===== config.mk =====
export PLATFORM = asap7
export DESIGN_NAME = isa_stream_buf
export DESIGN_NICKNAME = d
export VERILOG_FILES = /design/src/rtl/isa_stream_buf.sv
export SDC_FILE = /design/constraint.sdc
export NUM_CORES = 1
export LEC_CHECK = 0
export BUFFER_PORTS_ARGS = -buffer_cell BUFx3_ASAP7_75t_R
export CAP_MARGIN = 15
export CORE_ASPECT_RATIO = 1.4
export CORE_MARGIN = 0.75
export CORE_UTILIZATION = 50
export CORNER = TC
export DETAILED_ROUTE_END_ITERATION = 16
export PLACE_DENSITY = 0.79
export SYNTH_ARGS = -nofsm -noshare
export SYNTH_HDL_FRONTEND = slang
export SYNTH_SLANG_ARGS = --single-unit

===== constraint.sdc =====
# times in ps, capacitances in fF
create_clock -name clk_cpu -period 370 [get_ports clk_cpu]
set_input_delay 18.5 -clock clk_cpu [delete_from_list [all_inputs] [get_ports clk_cpu]]
set_output_delay 18.5 -clock clk_cpu [all_outputs]
set_load 2 [all_outputs]

===== src/rtl/isa_stream_buf.sv =====
// Instruction-load buffer: queues (data, addr) writes from the loader and replays
// them to the instruction memory write port, one word per cycle with stall.
module isa_stream_buf #(
  parameter int unsigned DATA_W    = 128,
  parameter int unsigned ADDR_W    = 16,
  parameter int unsigned DEPTH     = 8,
  parameter int unsigned ADDR_STEP = 1
) (
  input  logic                       clk_cpu,
  input  logic                       rst,
  input  logic                       in_wren,
  input  logic [DATA_W-1:0]          in_data,
  input  logic [ADDR_W-1:0]          in_addr,
  input  logic                       in_auto,
  output logic                       in_full,
  input  logic                       flush,
  input  logic                       out_stall,
  output logic                       isa_wren_o,
  output logic [DATA_W-1:0]          isa_data_o,
  output logic [ADDR_W-1:0]          isa_addr_o,
  output logic [$clog2(DEPTH):0]     level,
  output logic                       overflow,
  input  logic                       clr_ovf
);

  localparam int unsigned PTR_W = $clog2(DEPTH);
  localparam int unsigned LVL_W = $clog2(DEPTH) + 1;

  typedef struct packed {
    logic [ADDR_W-1:0] addr;
    logic [DATA_W-1:0] data;
  } entry_t;

  entry_t             mem [DEPTH];
  logic [PTR_W-1:0]   wr_ptr;
  logic [PTR_W-1:0]   rd_ptr;
  logic [ADDR_W-1:0]  last_addr;

  logic               push_c;
  logic               drop_c;
  logic               pop_c;
  logic [ADDR_W-1:0]  wr_addr_c;
  logic [LVL_W-1:0]   level_nxt_c;
  entry_t             head_c;

  // Push/pop decisions are taken on the pre-edge level; flush overrides both.
  always_comb begin
    push_c      = in_wren & ~flush & (level < LVL_W'(DEPTH));
    drop_c      = in_wren & ~flush & (level == LVL_W'(DEPTH));
    pop_c       = (level != '0) & ~out_stall & ~flush;
    wr_addr_c   = in_auto ? (last_addr + ADDR_W'(ADDR_STEP)) : in_addr;
    head_c      = mem[rd_ptr];
    level_nxt_c = level;
    if (flush) begin
      level_nxt_c = '0;
    end else if (push_c && !pop_c) begin
      level_nxt_c = level + LVL_W'(1);
    end else if (pop_c && !push_c) begin
      level_nxt_c = level - LVL_W'(1);
    end
  end

  // Storage array carries no reset; validity is tracked by pointers and level.
  always_ff @(posedge clk_cpu) begin
    if (push_c) begin
      mem[wr_ptr] <= '{addr: wr_addr_c, data: in_data};
    end
  end

  always_ff @(posedge clk_cpu) begin
    if (rst) begin
      wr_ptr     <= '0;
      rd_ptr     <= '0;
      level      <= '0;
      in_full    <= 1'b0;
      last_addr  <= '0;
      overflow   <= 1'b0;
      isa_wren_o <= 1'b0;
      isa_data_o <= '0;
      isa_addr_o <= '0;
    end else begin
      if (flush) begin
        wr_ptr <= '0;
        rd_ptr <= '0;
      end else begin
        if (push_c) wr_ptr <= wr_ptr + PTR_W'(1);
        if (pop_c)  rd_ptr <= rd_ptr + PTR_W'(1);
      end
      level   <= level_nxt_c;
      in_full <= (level_nxt_c == LVL_W'(DEPTH));
      if (push_c) last_addr <= wr_addr_c;
      // A dropped write wins over a same-cycle clear.
      if (drop_c) begin
        overflow <= 1'b1;
      end else if (clr_ovf) begin
        overflow <= 1'b0;
      end
      isa_wren_o <= pop_c;
      isa_data_o <= pop_c ? head_c.data : '0;
      isa_addr_o <= pop_c ? head_c.addr : '0;
    end
  end

endmodule


==> flow_summary.toml, run 1 <==
[run_status]
run_status = "finished with violations"
violations = "max-slew violations, negative setup slack"

[routing]
vias_per_cell = 7.518
wl_m3_microns = 9301
via_count = 58960
drt-total-wl_microns = 18710
wl_per_cell_microns = 2.385
route.detailed.drc = 0
detail_route.iter0.violations = 1467
wl_m2_microns = 6929
m4_length_microns = 2083
dr.pass1.iters = 4
ant_nets = 0

[power_and_ir_drop]
power_frac_comb = 0.120
p_int_mw = 7.481
power_mw = 9.605
power.share.sequential = 0.502
p_sw_mw = 2.123
p_leak_nw = 980.2
power.density_nw_per_um2 = 10140
peakVddDrop_uv = 6869
p_clk_frac = 0.378
swShare = 0.2210

[clock_tree]
htree_levels = 3
cts.path.max_buffers = 3
clkTransAtPathRegs_ps = 20
clk_latency_ps = 97
cts_sinks = 1325
cts_tree = "built"
root_buffer = "BUFx16f"
numCtsBuffers = 68

[timing]
slew_headroom = -0.1131
final_max_slew_viol_count = 72
setup_ws_ps = -60.84
skew_ps = 10.91
period_share = 1.164
fmax_ghz = 2.321
setup_viol = 13
hold_viol = 0
period_minus_slack_ps = 430.8
worstMarginPinSlew_ps = 356.2
rsz0062_at_grt = "false"

[die]
die_x_microns = 36.18
core_sq_um = 1676
die_area_sq_um = 1811
ios = 302
initial_core_util = 0.5025
rows = 179
die_height_microns = 50.05

[synth]
synth_cells = 6621
avgSynthCellArea_sq_um = 0.1272
async_flop_share = 0
synthesis.area_sq_um = 842.0
ys_types = 28
seq_area_frac_synth = 0.4589
yosysTopAreaCell = "DFFHQNx1"
ys.warnings.count = 1
yosys.area.top_type_share = 0.4589
synth_nets = 6772
synth_top_flop_cell = "DFFHQNx1"
synth-seq-cells = 1325
synthTopCellsByArea = "DFFHQNx1 (46%), AO21x1 (9.1%), OA211x2 (8.2%), NAND2x1 (6.9%), NOR2x1 (5.6%)"

[flow_run]
maxCapViolations = 0

[worst_setup_path]
crit_path_max_incr_delay_ps = 103
start_kind = "register"
worstPathMaxFanout = 132
arrival_ps = 517
worstPathRequired_ps = 456
worst_setup_path_end_kind = "register"
crit_type = "reg2reg"
crit_chain = "BUFx24 -> OA211x2 -> OR3x1 -> AND3x1"
slowest_stage = "DFFHQNx3"

[finish]
final_area_sq_um = 947.1
final_common_cell = "DFFHQNx1"
area_delta_synth_final_pct = 12.49
utilization = 0.5653
most-common-layout-cells = "DFFHQNx1 (1,322), AO21x1 (877), INVx1 (735), BUFx2 (697), NAND2x1 (668)"
drive_gt1_frac = 0.3776
nNetsFinal = 7493
layout.cells.non_filler = 7843
nFillCells = 7937
diodes = 0

[placed_design]
place_hpwl_microns = 10890
portBuffers = 301
dp_cells = 7032
place_ws_ps = 23.36
gp_congestion = 0.5639
dpl-instance-area_sq_um = 858.4

[grt]
gr-total-overflow = 0
grtUsageTotal = 0.1207
grt_start_max_net_pins = 133
grt_pass1_vias = 54290
grt_pass1_wl_microns = 28510

[hold_path]
hold_class = "in2reg"
==> worst paths after layout <==
| path | start | end | slack (ps) | cells after the start |
|---|---|---|---|---|
| min reg2reg | mem[5][3] | mem[5][3] | 65 | 2 |
| min | in_addr[14] | mem[0][142] | 12 | 5 |
| max | rd_ptr[0] | isa_data_o[68] | -61 | 4 |
| max reg2reg | rd_ptr[0] | isa_data_o[68] | -61 | 4 |
==> critical path: cells and delay by family, from the launching register on <==
family	cells	cell delay [ps]
buffers and inverters	1	53
AOI/OAI and AO/OA	1	92
DFF	1	103
and+or+nand+nor	2	51
==> registers in the layout, summed over array words and instances (netlist names) <==
register    flops
last_addr      16
in_full         1
isa_data_o    128
level           4
wr_ptr          3
isa_addr_o     16
overflow        1
rd_ptr          3
mem          1152
isa_wren_o      1
==> what timing repair did <==
action                     in CTS  in global routing
gates resized for setup         0                 13
hold buffers                  680                  0
hold endpoints to repair     1176                  0
setup endpoints to repair       0                111
setup buffers                   0                  3
==> cells by family after synthesis <==
family,Yosys count,synth area share
buffers and inverters,1242,0.09162
xor gates and xnor gates,12,0.002286
DFF,1325,0.4589
AOI/OAI and AO/OA,1805,0.2140
and+or+nand+nor,2237,0.2332
==> synthesized netlist by cell type (4+ instances only) <==
| library cell | number |
|---|---|
| NAND2x1 | 668 |
| NOR2x2 | 4 |
| OAI21x1 | 5 |
| XNOR2x2 | 5 |
| AND2x2 | 529 |
| BUFx2 | 348 |
| BUFx4f | 7 |
| AND4x1 | 5 |
| XOR2x2 | 7 |
| BUFx12f | 5 |
| AO21x1 | 877 |
| OA211x2 | 590 |
| INVx1 | 737 |
| OR4x1 | 5 |
| OR2x2 | 39 |
| DFFHQNx1 | 1325 |
| OA21x2 | 126 |
| AO21x2 | 204 |
| OR3x1 | 299 |
| NOR2x1 | 537 |
| BUFx3 | 61 |
| BUFx6f | 82 |
| AND3x1 | 147 |
==> stage by stage <==
step	setup TNS, ps	hold WS, ps
after global routing	0	4.422
after detailed placement	0	40.95
after global placement	0	40.31
final	-599.3	12.28
after floorplan	0	15.72
after CTS	0	0.009895
==> cell type report <==
type                            instances  area [sq um]  area share
Timing Repair Buffer                 1154         98.82      0.1043
Inverter                              739         32.44     0.03425
Clock buffer                          104         34.60     0.03653
Tap cell                              448         13.06     0.01379
Sequential cell                      1325         386.5      0.4080
Multi-Input combinational cell       4054         378.5      0.3997
Clock inverter                         19         3.193    0.003371
==> layer usage <==
layer / GRT usage / share of wire / vias to the layer above
M2: 0.2902 / 0.37 / 32100
M3: 0.2543 / 0.50 / 3585
M5: 0.02065 / 0.021 / 0
M4: 0.02084 / 0.11 / 292
M1: - / - / 22980
M7: 0 / 0 / -
M6: 0 / 0 / 0
==> power groups by stage <==
stage	Sequential, mW	Combinational, mW	Clock, mW
CTS	4.83	1.15	3.64
floorplan	4.95	0.853	0
detailed placement	4.97	0.996	0
global route	4.83	1.21	3.75
global placement	4.96	0.983	0
finish	4.82	1.16	3.63
Note: power is estimated with default switching activity, not from simulation.
==> run 2, diff against run 1 <==
--- a/config.mk
+++ b/config.mk
@@ -9,10 +9,10 @@
 export CAP_MARGIN = 15
 export CORE_ASPECT_RATIO = 1.4
 export CORE_MARGIN = 0.75
-export CORE_UTILIZATION = 50
+export CORE_UTILIZATION = 58
 export CORNER = TC
 export DETAILED_ROUTE_END_ITERATION = 16
-export PLACE_DENSITY = 0.79
+export PLACE_DENSITY = 0.88
 export SYNTH_ARGS = -nofsm -noshare
 export SYNTH_HDL_FRONTEND = slang
 export SYNTH_SLANG_ARGS = --single-unit
==> constraint.sdc (replaced) <==
# times in ps, capacitances in fF
create_clock -name clk_cpu -period 490 [get_ports clk_cpu]
set_input_delay 24.5 -clock clk_cpu [delete_from_list [all_inputs] [get_ports clk_cpu]]
set_output_delay 24.5 -clock clk_cpu [all_outputs]
set_load 2 [all_outputs]
==> run 2 against run 1 <==
Net effect:
- the run ends with max-slew violations unresolved
- first-iteration DRC count increased by 4.0%
- sequential cell count unchanged
- global-route usage increased by 1.7 points
- worst hold slack got worse by 1.5 ps
- via count increased by 0.27%
- largest cell class unchanged
==> flow_summary.toml, run 2 (synthesis gave the netlist of run 1 again) <==
[run_status]
violations = "max-slew violations"
run_status = "finished with violations"

[die]
rows = 166
core_sq_um = 1442
ios = 302
die_area_sq_um = 1570
die_height_microns = 46.58
initial_core_util = 0.5837
die_x_microns = 33.70

[placed_design]
dpl-instance-area_sq_um = 848.7
gp_congestion = 0.5553
portBuffers = 301
dp_cells = 6933
place_hpwl_microns = 10280

[clock_tree]
cts_sinks = 1325
cts.path.max_buffers = 3
htree_levels = 3
post_cts_resize_count = 0
root_buffer = "BUFx16f"
ctsHoldBuffers = 580
cts_setup_buffers = 0
clkTransAtPathRegs_ps = 25
cts_tree = "built"
numCtsBuffers = 66
clk_latency_ps = 95

[timing]
worstMarginPinSlew_ps = 361.2
period_share = 0.9880
final_max_slew_viol_count = 52
rsz0062_at_grt = "false"
fmax_ghz = 2.066
skew_ps = 10.12
period_minus_slack_ps = 484.1
setup-tns-final_ps = 0
hold_viol = 0
slew_headroom = -0.1288
setup_viol = 0

[grt]
grt_use_m3 = 0.3012
grt_pass1_wl_microns = 28450
grtUsageTotal = 0.1377
use_m2 = 0.3188
m4_usage = 0.02445
grt-busiest-layer = "M2"
grt_pass1_vias = 54630
gr-total-overflow = 0
grt_start_max_net_pins = 173

[power_and_ir_drop]
p_sw_mw = 1.574
swShare = 0.2176
power.share.sequential = 0.503
power_frac_comb = 0.118
p_int_mw = 5.658
p_leak_nw = 949.9
power_mw = 7.232
peakVddDrop_uv = 8118
power.density_nw_per_um2 = 7787
p_clk_frac = 0.379

[routing]
via_count = 59120
detail_route.iter0.violations = 1526
drt-total-wl_microns = 18400
route.detailed.drc = 0
ant_nets = 0
vias_per_cell = 7.748
dr.pass1.iters = 7
wl_per_cell_microns = 2.411

[finish]
area_delta_synth_final_pct = 10.32
reg_top3 = "mem x1152, isa_data_o x128"
layout.cells.non_filler = 7630
most-common-layout-cells = "DFFHQNx1 (1,322), AO21x1 (877), INVx1 (735), NAND2x1 (668), OA211x2 (590)"
final_area_sq_um = 928.8
final_common_cell = "DFFHQNx1"
drive_gt1_frac = 0.3617
largest_reg_flops = 1152
diodes = 0
nNetsFinal = 7317
top_register = "mem"

[flow_run]
maxCapViolations = 0

[worst_setup_path]
start_kind = "register"
rrSetupSlack_ps = 6
worst_setup_path_end_kind = "register"
worstPathRequired_ps = 573
crit_type = "reg2reg"
worstPathMaxFanout = 156
arrival_ps = 567

[hold_path]
hold_class = "in2reg"
[run 2: metrics by stage]
step	setup WS (ps)	util	hold slack (ps)
CTS	79.96	0.6436	0.1157
detailed placement	87.16	0.5884	49.64
global route	60.73	0.6439	6.902
global placement	93.40	0.5884	48.73
floorplan	174.4	-	21.72
finish	5.884	0.6439	10.77
[run 2: layout make-up]
type | instances | area, sq um
fillers | 6237 | 513.7
well taps | 416 | 12.13
multi-input cells | 4054 | 378.4
inverters | 739 | 32.44
flip-flops and latches | 1325 | 386.5
clock inverters | 14 | 2.041
repair buffers | 980 | 81.94
clock buffers | 102 | 35.36
[run 2: power by group through the flow]
stage	clock network [mW]	registers [mW]	logic (mW)
4_1_cts	2.73	3.65	0.844
5_1_grt	2.82	3.64	0.892
6_report	2.74	3.64	0.853
2_1_floorplan	0	3.74	0.644
3_5_place_dp	0	3.75	0.746
3_3_place_gp	0	3.75	0.734
[run 2: critical path, stage by stage (launching register included)]
cell	delay (ps)
DFFHQNx3	115
BUFx24	55
BUFx24	36
OA211x2	93
OR3x1	32
AND3x1	21
[run 2: metal layers]
layer | routed length (microns) | vias to the layer above
M4 | 2408 | 314
M2 | 6178 | 31990
M3 | 9478 | 4191
M5 | 329 | 2
M7 | 1 | -
M6 | 0 | 2
M1 | - | 22630
[run 2: path summary, 6_finish.rpt]
check,start,to,depth (start not counted)
worst min register to register,mem[5][95],mem[5][95],2
worst max register to register,rd_ptr[0],isa_data_o[101],5
worst min-delay path,in_addr[13],mem[4][141],4
worst max-delay path,rd_ptr[0],isa_data_o[101],5
==> run 3, diff against run 2 <==
--- a/config.mk
+++ b/config.mk
@@ -7,7 +7,7 @@
 export LEC_CHECK = 0
 export BUFFER_PORTS_ARGS = -buffer_cell BUFx3_ASAP7_75t_R
 export CAP_MARGIN = 15
-export CORE_ASPECT_RATIO = 1.4
+export CORE_ASPECT_RATIO = 0.5
 export CORE_MARGIN = 0.75
 export CORE_UTILIZATION = 58
 export CORNER = TC
==> run 3 against run 2 <==
Net effect:
- the flow now finishes without violations
- clock power shrank 7%
- clock-buffer cell count fell by 12
- clock skew rose by 1.7 ps
- via count fell by 1.3%
- sequential power barely moved
- worst hold slack got worse by 4.9 ps
- sequential share of layout area up 0.10 points
- critical endpoint is now mem[1][79]
- highest routed layer is now M5
==> flow_summary.toml, run 3 (synthesis gave the netlist of run 1 again) <==
[run_status]
run_status = "finished, final reports clean"

[clock_tree]
post_cts_resize_count = 0
cts_setup_buffers = 0
root_buffer = "BUFx16f"
clkTransAtPathRegs_ps = 25
ctsHoldBuffers = 626
htree_levels = 2
cts_tree = "built"
cts_sinks = 1325
cts.path.max_buffers = 3
numCtsBuffers = 59
clk_latency_ps = 99

[finish]
top_register = "mem"
diodes = 0
nNetsFinal = 7378
area_delta_synth_final_pct = 10.05
reg_top3 = "mem x1152, isa_data_o x128"
layout.cells.non_filler = 7573
most-common-layout-cells = "DFFHQNx1 (1,322), AO21x1 (877), INVx1 (735), NAND2x1 (668), BUFx2 (630)"
drive_gt1_frac = 0.3669
largest_reg_flops = 1152
final_common_cell = "DFFHQNx1"

[hold_path]
hold_depth = 5
hold_end = "mem[0][65]"
hold_class = "in2reg"
hp-start = "in_data[65]"

[routing]
route.detailed.drc = 0
ant_nets = 0
vias_per_cell = 7.708
wl_per_cell_microns = 2.324
via_count = 58380
wl_m3_microns = 8960
m4_length_microns = 2074
dr.pass1.iters = 4
drt-total-wl_microns = 17600
detail_route.iter0.violations = 1511
wl_m2_microns = 6184

[placed_design]
dp_cells = 6839
gp_congestion = 0.5553
place_hpwl_microns = 10120
portBuffers = 301

[timing]
fmax_ghz = 2.198
skew_ps = 11.80
hold_viol = 0
period_minus_slack_ps = 455.0
slew_headroom = 0.01829
rsz0062_at_grt = "false"
period_share = 0.9286
setup-tns-final_ps = 0
final_max_slew_viol_count = 0
whs_ps = 5.861
setup_viol = 0
worstMarginPinSlew_ps = 314.1

[die]
rows = 99
die_x_microns = 55.38
die_height_microns = 28.44
die_area_sq_um = 1575
core_sq_um = 1439
ios = 302
initial_core_util = 0.5851

[worst_setup_path]
crit_path_max_incr_delay_ps = 69
worst_setup_path_end_kind = "register"
start_kind = "register"
arrival_ps = 545
crit_type = "reg2reg"
worstPathMaxFanout = 97
worstPathRequired_ps = 580
slowest_stage = "DFFHQNx1"
r2r_start = "level[3]"
crit_family = "simple AND/OR/NAND/NOR gates"
rrSetupSlack_ps = 35
ff2ff_path_depth = 8
cpMostUsedCell = "OR3x1"
r2r_end = "mem[1][79]"
crit_buf_inv = 4
crit_chain = "INVx2 -> OR3x1 -> BUFx3 -> OR3x1 -> BUFx10 -> AND2x2 -> AO21x1 -> BUFx2"

[grt]
grt_pass1_vias = 54080
grt_start_max_net_pins = 130
grtUsageTotal = 0.1309
gr-total-overflow = 0
grt_pass1_wl_microns = 27340

[power_and_ir_drop]
peakVddDrop_uv = 4208
power.density_nw_per_um2 = 7584
power_mw = 7.027
p_leak_nw = 950.0

[flow_run]
maxCapViolations = 0
-- run 3: where the power goes --
| group | internal [mW] | switching [mW] |
|---|---|---|
| Sequential | 3.51 | 0.121 |
| Clock | 1.44 | 1.10 |
| Combinational | 0.522 | 0.331 |
-- run 3: how the worst max path moves through the flow --
stage                            start           to  cells after the start
final                         level[3]   mem[1][79]                      8
after global routing          level[3]   mem[7][85]                      6
after CTS                     level[3]   mem[7][83]                      6
after detailed placement      level[3]   mem[7][99]                      6
after global placement        level[3]   mem[7][97]                      6
after floorplan           last_addr[0]  mem[3][136]                      6
-- run 3: per-stage QoR --
stage | utilization | worst slack, ps | cell area (sq um)
after floorplan | - | 174.4 | 842.0
after global placement | 0.5888 | 94.34 | 847.3
after detailed placement | 0.5888 | 84.66 | 847.3
after CTS | 0.6439 | 70.12 | 926.6
after global routing | 0.6439 | 39.92 | 926.6
final | 0.6439 | 35.00 | 926.6
-- run 3: final cells by class --
type	count	area, sq um
clock inverters	18	2.289
well taps	299	8.719
inverters	739	32.44
clock buffers	90	31.35
flip-flops and latches	1325	386.5
fillers	6430	512.5
repair buffers	1048	86.87
multi-input cells	4054	378.4
-- run 3: worst min-delay path: cells and delay by family --
kind / cells / cell delay, ps
buffers and inverters: 4 / 74
AO/OA/AOI/OAI: 1 / 25
-- run 3: routing by layer --
metal  vias up  track usage  share of wire
M7           -            0              0
M6           0            0              0
M5           0      0.01785          0.021
M4         418      0.01963           0.12
M3        4017       0.2854           0.51
M2       31190       0.3100           0.35
M1       22750            -              -
